## config.mk

```make
export PLATFORM = ihp-sg13g2
export DESIGN_NAME = mbist_march_engine
export DESIGN_NICKNAME = d
export VERILOG_FILES = /design/src/rtl/mbist_march_engine.sv
export SDC_FILE = /design/constraint.sdc
export NUM_CORES = 1
export LEC_CHECK = 0
export BUFFER_PORTS_ARGS = -buffer_cell sg13g2_buf_2
export CAP_MARGIN = 40
export CORE_ASPECT_RATIO = 0.5
export CORE_MARGIN = 20
export CORE_UTILIZATION = 30
export CTS_CLUSTER_SIZE = 5
export DETAILED_ROUTE_END_ITERATION = 16
export MAX_ROUTING_LAYER = Metal4
export PLACE_DENSITY = 0.55
export SYNTH_ARGS = -nofsm -noshare
export SYNTH_HDL_FRONTEND = slang
export SYNTH_SLANG_ARGS = --single-unit
```

## constraint.sdc

```tcl
create_clock -name clk -period 1.1 [get_ports clk]
set_input_delay 0.22 -clock clk [delete_from_list [all_inputs] [get_ports clk]]
set_output_delay 0.22 -clock clk [all_outputs]
set_load 0.005 [all_outputs]
```

## src/rtl/mbist_march_engine.sv

```systemverilog
// March C- / MATS+ memory BIST sequencer for one synchronous single-port RAM.
// Issues one RAM op per cycle and tracks pass/fail, first failing address and a saturating fail count.
module mbist_march_engine #(
    parameter int AWIDTH = 4,
    parameter int DWIDTH = 8,
    parameter int CWIDTH = 8
) (
    input  logic              clk,
    input  logic              rst,
    input  logic              test_mode,
    input  logic              alg_sel,
    input  logic              bg_sel,
    output logic              mem_en,
    output logic              mem_we,
    output logic [AWIDTH-1:0] mem_addr,
    output logic [DWIDTH-1:0] mem_wdata,
    input  logic [DWIDTH-1:0] mem_rdata,
    output logic              bist_done,
    output logic              bist_status,
    output logic [AWIDTH-1:0] fail_addr,
    output logic [CWIDTH-1:0] fail_count
);

    typedef enum logic [1:0] {IDLE, RUN, DRAIN, DONE} state_t;

    localparam logic [AWIDTH-1:0] ADDR_MAX = '1;
    localparam logic [CWIDTH-1:0] CNT_MAX  = '1;

    state_t            state;
    state_t            state_nxt;
    logic              alg_q;
    logic              bg_q;
    logic [2:0]        elem;
    logic              op_idx;
    logic [AWIDTH-1:0] addr;
    logic              rd_pending;
    logic [DWIDTH-1:0] exp_data;
    logic [AWIDTH-1:0] rd_addr;
    logic              fail_flag;

    logic [2:0]        elem_last;
    logic              two_ops;
    logic              elem_down;
    logic              next_down;
    logic              op_rd;
    logic              op_val;
    logic              at_end;
    logic              op_last;
    logic              last_op;
    logic              miscompare;
    logic [DWIDTH-1:0] cur_data;

    // Logical-0 pattern: zeros, or 0101.. at even / 1010.. at odd addresses.
    function automatic logic [DWIDTH-1:0] bg_word(input logic bg, input logic [AWIDTH-1:0] a);
        logic [DWIDTH-1:0] w;
        w = '0;
        if (bg) begin
            for (int i = 0; i < 2 * (DWIDTH / 2); i++) begin
                w[i] = ~i[0];
            end
            if (a[0]) begin
                w = ~w;
            end
        end
        return w;
    endfunction

    // Both algorithms share the op pattern: first op reads (except E0), second op writes the inverse.
    always_comb begin
        elem_last = alg_q ? 3'd2 : 3'd5;
        if (alg_q) begin
            two_ops   = (elem == 3'd1) || (elem == 3'd2);
            elem_down = (elem == 3'd2);
            next_down = (elem == 3'd1);
        end else begin
            two_ops   = (elem >= 3'd1) && (elem <= 3'd4);
            elem_down = (elem == 3'd3) || (elem == 3'd4);
            next_down = (elem == 3'd2) || (elem == 3'd3);
        end
        op_rd      = !op_idx && (elem != 3'd0);
        op_val     = op_idx ? elem[0] : ((elem != 3'd0) && !elem[0]);
        at_end     = elem_down ? (addr == '0) : (addr == ADDR_MAX);
        op_last    = !two_ops || op_idx;
        last_op    = op_last && at_end && (elem == elem_last);
        cur_data   = bg_word(bg_q, addr) ^ {DWIDTH{op_val}};
        miscompare = rd_pending && (mem_rdata != exp_data);
    end

    always_ff @(posedge clk) begin
        if (!rst) begin
            state <= IDLE;
        end else begin
            state <= state_nxt;
        end
    end

    always_comb begin
        state_nxt = state;
        case (state)
            IDLE:    if (test_mode) state_nxt = RUN;
            RUN:     if (!test_mode) state_nxt = IDLE;
                     else if (last_op) state_nxt = DRAIN;
            DRAIN:   state_nxt = test_mode ? DONE : IDLE;
            DONE:    if (!test_mode) state_nxt = IDLE;
            default: state_nxt = IDLE;
        endcase
    end

    always_comb begin
        mem_en    = (state == RUN);
        mem_we    = (state == RUN) && !op_rd;
        mem_addr  = (state == RUN) ? addr : '0;
        mem_wdata = ((state == RUN) && !op_rd) ? cur_data : '0;
    end

    always_ff @(posedge clk) begin
        if (!rst) begin
            alg_q       <= 1'b0;
            bg_q        <= 1'b0;
            elem        <= 3'd0;
            op_idx      <= 1'b0;
            addr        <= '0;
            rd_pending  <= 1'b0;
            exp_data    <= '0;
            rd_addr     <= '0;
            fail_flag   <= 1'b0;
            fail_addr   <= '0;
            fail_count  <= '0;
            bist_done   <= 1'b0;
            bist_status <= 1'b0;
        end else begin
            // A read is compared the cycle after issue; aborted reads are dropped.
            rd_pending <= (state == RUN) && test_mode && op_rd;
            exp_data   <= cur_data;
            rd_addr    <= addr;
            if (miscompare) begin
                if (fail_count != CNT_MAX) begin
                    fail_count <= fail_count + 1'b1;
                end
                if (!fail_flag) begin
                    fail_flag <= 1'b1;
                    fail_addr <= rd_addr;
                end
            end
            if ((state == IDLE) && test_mode) begin
                alg_q      <= alg_sel;
                bg_q       <= bg_sel;
                elem       <= 3'd0;
                op_idx     <= 1'b0;
                addr       <= '0;
                fail_flag  <= 1'b0;
                fail_addr  <= '0;
                fail_count <= '0;
            end else if (state == RUN) begin
                if (!op_last) begin
                    op_idx <= 1'b1;
                end else begin
                    op_idx <= 1'b0;
                    if (at_end) begin
                        elem <= elem + 3'd1;
                        addr <= next_down ? ADDR_MAX : '0;
                    end else begin
                        addr <= elem_down ? addr - 1'b1 : addr + 1'b1;
                    end
                end
            end
            bist_done   <= (state == DONE) && test_mode;
            bist_status <= (state == DONE) && test_mode && (fail_count == '0);
        end
    end

endmodule

```

# After elaboration in Yosys (flattened, before gate mapping)
# Cells that the tools add are included.
# totals
regBits	40
wordCells	87
out_inout_bits	28
inputBits	13
# classes
reduce_logical	30
bitwise	3
n_eq_ne	14
magnitude_cmp	2
mux	20
addsub	4
# ops
cell	n
two-way mux 8 bit	3
two-way mux 4 bit	4
logical AND 1 bit	12
two-way mux 2 bit	5
adder 8 x 1 -> 8 bit, second input constant	1
zero test 8 bit	1
inequality test 8 bit	1
inequality test 8 bit, second input constant	1
case mux 2 bit (4 select lines)	1
bitwise XOR 8 bit	1
equality test 3 x 2 -> 1 bit, second input constant	2
two-way mux 1 bit	6
AND reduction 2 bit	3
AND reduction 3 bit	2
adder 4 x 1 -> 4 bit, second input constant	1
equality test 2 bit, second input constant	2
equality test 4 bit, second input constant	1
zero test 1 bit	4
zero test 4 bit	1
logical OR 1 bit	4
inequality test 2 bit, second input constant	2
subtractor 4 x 1 -> 4 bit, second input constant	1
adder 3 x 1 -> 3 bit, second input constant	1
equality test 3 x 1 -> 1 bit, second input constant	1
other kinds (11)	12

# Longest topological paths before layout
# depth
word_depth	10
mapped_depth	8
depth_no_buf	6

# Worst setup path after synthesis
# No wires, ideal clock.
# synth_path
kind	register to register
start	reg elem[2]
end	reg state[0]
stages_incl_launch_ff	8
setup_ps	123
t_required_ps	977
arrival_time_ps	1089
n_path_buf	1
path_slack_ps	-112
period_less_slack_ps	1212
path_cell_list	dfrbpq_1 -> buf_16 -> inv_8 -> nand4_1 -> and3_1 -> o21ai_1 -> a21o_1 -> nor2b_1
# synth_via
elab_chain_len	9
word_cells_on_any_way	19
classes_between	order compare (2); eq/ne (6); mux (3); reduce/logical (8)
# synth_rtl
item	line_no	rtl
from (decl)	33	logic [2:0] elem;
from (signal assigned)	160	elem <= elem + 3'd1;
greater-or-equal comparator 3 x 1 -> 1 bit, or another cell as far along	76	two_ops = (elem >= 3'd1) && (elem <= 3'd4);
logical AND 1 bit or logical OR 1 bit (tied branches)	76, 72	
two-way mux 1 bit	71	if (alg_q) begin
zero test 1 bit	83	op_last = !two_ops || op_idx;
logical OR 1 bit	83	
logical AND 1 bit	84	last_op = op_last && at_end && (elem == elem_last);
logical AND 1 bit *	84	
inequality test 3 x 2 -> 1 bit (no line) *	--	
AND reduction 3 bit (no line) *	--	
to (signal assigned)	93	state <= state_nxt;
to (decl)	29	state_t state;
# Mark *: on every way between the ends. The rest lies on a longest branch, timed or not.
# A chain may end at the register's enable or synchronous reset.

# Worst setup path after layout
# layout_path
start	reg elem[0]
end	reg elem[1]
# layout_via
elab_chain_len	6
word_cells_on_any_way	16
classes_between	add/sub (1); order compare (2); eq/ne (4); mux (3); reduce/logical (6)
# layout_rtl
item	line_no
greater-or-equal comparator 3 x 1 -> 1 bit, or another cell as far along	76
logical AND 1 bit or logical OR 1 bit (tied branches)	76, 72
two-way mux 1 bit	71
zero test 1 bit	83
logical OR 1 bit	83
AND reduction 3 bit (no line)	--
# Several ways; a longest one is shown, not always the timed one.

==> impl_results.md <==
- Final Critical Period: 1260 ps
- Register clock-pin slew on the reported worst setup and hold paths: 30 ps
- Metal3 routing resource usage after global routing: 0.0600
- Vias in the first global route: 1900
- Metal3 wirelength from detailed routing: 2.67 mm
- Part of the total power dissipated in the clock network: 0.350
- Post-synthesis sequential element count: 34
- Levels on crit path: 9
- Clock tree from TritonCTS: done
- Power dissipated by switching net loads: 0.000463 W
- Initial core utilization: 0.322
- Drt via density: 5.04
- X dimension of the die: 194 um
- Setup repair after global routing missed its margin: yes
- Power share of the combinational group: 0.049
- Die area: 0.0227 sq mm
- Path type of the worst min-delay path: in2reg
- Core footprint: 0.0110 sq mm
- Tot Pwr: 0.00283 W
- Largest net degree at the start of global routing: 9
- Endpoint arrival time on the critical path: 1310 ps
- Global-route total usage across every layer: 0.0611
- Hold Fails Final Rpt: 0
- Floorplan die height: 117 um
- RR Endpoint: elem[1]$_SDFFE_PP0P_
- Depth of the most critical reg-to-reg path: 9
- Share of the synthesized area in the top cell type: 0.470
- Power density relative to cell area: 568 mW/mm^2
- Routability cong.: 0.553
- Count of boundary I/O pins: 41
- Highest Clock Rate: 0.791 GHz
- Count of max-cap constraint violations: 0
- Switching share of power: 0.164
- Total of endpoints with negative setup slack in the final report: 18
- Fraction of layout cells with a size suffix above 1: 0.274
- Global routing Metal2 resource utilization: 0.124
- Remaining number of nets flagged by the antenna check after routing: 0
- Syn Area/Cell: 15.7 sq um
- Endpoint of the worst setup timing path: elem[1]$_SDFFE_PP0P_
- Residual DRC: 0
- H-tree levels: 3
- Initial DRT Pass Iterations: 4
- Metal2 wire length: 4.51 mm
- Std cell rows: 19
- Actual transition at the worst max-transition pin: 202 ps
- Worst setup startpoint: elem[0]$_SDFFE_PP0P_
- Cells taking the most area after synthesis: sg13g2_dfrbpq_1, sg13g2_a21oi_1, sg13g2_nor2_1, sg13g2_o21ai_1, sg13g2_xnor2_1
- Initial antenna violation count: 0
- Launching point of the worst reg2reg path: elem[0]$_SDFFE_PP0P_
- Worst stage delay on the critical path: 240 ps
- Fin util: 0.453
- Top delay family on crit path: compound AO/OA/AOI/OAI gates
- Most used flip-flop cell after synthesis: sg13g2_dfrbpq_1
- # hold bufs at CTS: 0
- Number of distinct standard cells referenced by the synthesized netlist: 32
- Area grow syn2layout: 40.8%
- Maximum count of clock buffers along a single path: 2
- Crit-path cells: nor2b_2 > a21o_1 > a221oi_1 > buf_2 > o21ai_1 > buf_4 > buf_1 > o21ai_1 > a21oi_2
- Routed length on Metal4: 104 um
- Number of clock buffers inserted by TritonCTS: 9
- P_int: 0.00237 W
- Synth top cells by count: sg13g2_dfrbpq_1, sg13g2_nor2_1, sg13g2_a21oi_1
- Cell type with the largest total area after synthesis: sg13g2_dfrbpq_1
- Cell area after technology mapping: 0.00355 sq mm
- Worst-path cell with the longest stage delay: sg13g2_dfrbpq_2
- Number of max-fanout violations in the final report: 0
- Reg2Reg Setup Slack: -160 ps
- Critical Path End Type: flip-flop
- Number of inserted filler cells in the final layout: 685
- Most used standard cell by instance count after synthesis: sg13g2_dfrbpq_1
- Antenna cell count: 0
- Max-Slew Margin vs Limit: 0.919
- Library cell appearing most often on the critical path: sg13g2_o21ai_1
- Post-synthesis instance total: 226
- Sum of buffers and inverters on the critical path: 3
- Most congested layer reported by global routing: Metal2
- Count of input and output buffers: 40
- Crit start category: flip-flop
- Crit path required time: 1150 ps
- DR WL/cell: 19.7 um
- Leak: 403 nW
- Highest net fanout along the worst path: 6
- Total gr overflow: 0
- Worst Skew: 6.19 ps
- Result of the run: finished with violations
- Final wirelength: 7.29 mm
- Num tapcells: 0
- Wire length of the first global-routing pass: 11.5 mm
- Detail Placement HPWL: 5.69 mm
- Cell at the root of the clock tree: sg13g2_buf_8
- Failing checks: negative setup slack
- VDD IR max: 7.82 mV
- Number of pins exceeding their max-slew limit in the final report: 0
- Period Utilization, post-route: 1.15
- Number of DRC violations after detailed-routing iteration 0: 113
- Later-pin clock latency in the skew report: 170 ps
- Type of the worst setup path: reg2reg
- Final layout net count: 378
- Via count: 1860
- Reg power frac: 0.601
- Metal4 track demand over resource in global routing: 0
- Number of clock sinks: 34
- Yosys Warn Count: 1
- Setup ws final: -164 ps
- Seq/Total Area, Yosys: 0.470
==> through the flow <==
stage               TNS (ps)  hold slack, ps  cells  worst slack (ps)  instance area (sq um)
floorplan               -422             263    259             -91.2                   3800
global placement       -1700             272    341              -131                   4400
detailed placement     -3030             270    341              -214                   4400
CTS                    -1490             222    367              -109                   4860
global route           -3310             227    369              -211                   4990
finish                 -1850             231    369              -164                   4990
==> routing by layer <==
layer   vias to the layer above  share of wire
Metal3                       29           0.37
Metal5                        -              0
Metal4                        0          0.014
Metal2                      788           0.62
Metal1                     1043              -
==> power by group through the flow <==
stage                     registers, W  clock network [W]  logic (W)
final                          0.00170           0.000992   0.000138
after floorplan                0.00172                  0  0.0000733
after detailed placement       0.00172                  0   0.000130
after CTS                      0.00170            0.00102   0.000133
after global routing           0.00170            0.00107   0.000156
after global placement         0.00172                  0   0.000129
==> how the worst min path moves through the flow <==
stage | start | end | slack (ps) | depth (start not counted)
floorplan | rd_addr[0]$_SDFF_PN0_ | fail_addr[0]$_SDFFE_PP0P_ | 260 | 2
CTS | rst | exp_data[5]$_SDFF_PN0_ | 220 | 2
finish | rst | exp_data[5]$_SDFF_PN0_ | 230 | 2
detailed placement | rd_addr[0]$_SDFF_PN0_ | fail_addr[0]$_SDFFE_PP0P_ | 270 | 2
global placement | rd_addr[0]$_SDFF_PN0_ | fail_addr[0]$_SDFFE_PP0P_ | 270 | 2
global route | rst | exp_data[5]$_SDFF_PN0_ | 230 | 2
==> layout make-up <==
class	instances	area, sq um	share of cell area
clock inverters	6	32.7	0.00654
clock buffers	9	212	0.0425
multi-input cells	159	1680	0.337
flip-flops and latches	34	1670	0.335
inverters	16	114	0.0229
repair buffers	111	1030	0.207
tie cells	34	247	0.0494
==> registers in the layout, summed over array words and instances, names as in the netlist <==
register,flops
fail_count,8
exp_data,2
bist_status,1
elem,3
op_idx,1
addr,4
state,2
rd_pending,1
alg_q,1
fail_addr,4
bist_done,1
fail_flag,1
bg_q,1
rd_addr,4
==> cells by family after synthesis <==
family                 count (synthesis)  synth area share
other                                  1           0.00205
AO/OA/AOI/OAI                         49             0.137
XOR/XNOR                              11            0.0450
flip-flops                            34             0.470
buffers and inverters                 32            0.0849
AND/OR/NAND/NOR                       95             0.241
multiplexers                           4            0.0205
==> layout by cell type (no fill, tap or decap), types with 5 or more instances in the layout <==
cell and instances:
sg13g2_buf_8 17, sg13g2_and2_1 10, sg13g2_nor3_1 6, sg13g2_o21ai_1 18, sg13g2_nand2_1 11, sg13g2_tiehi 34, sg13g2_a21oi_1 15, sg13g2_buf_2 49
sg13g2_a21oi_2 6, sg13g2_a221oi_1 5, sg13g2_dfrbpq_1 31, sg13g2_xnor2_1 9, sg13g2_inv_1 19, sg13g2_buf_1 53, sg13g2_nand2_2 6, sg13g2_nor2_1 20
sg13g2_nor2_2 5
==> what timing repair did <==
action,in CTS,in global routing
gates resized for setup,21,20
pin swaps,8,15
setup buffers,11,3
setup endpoints to repair,27,31
(Power assumes the default switching activity.)
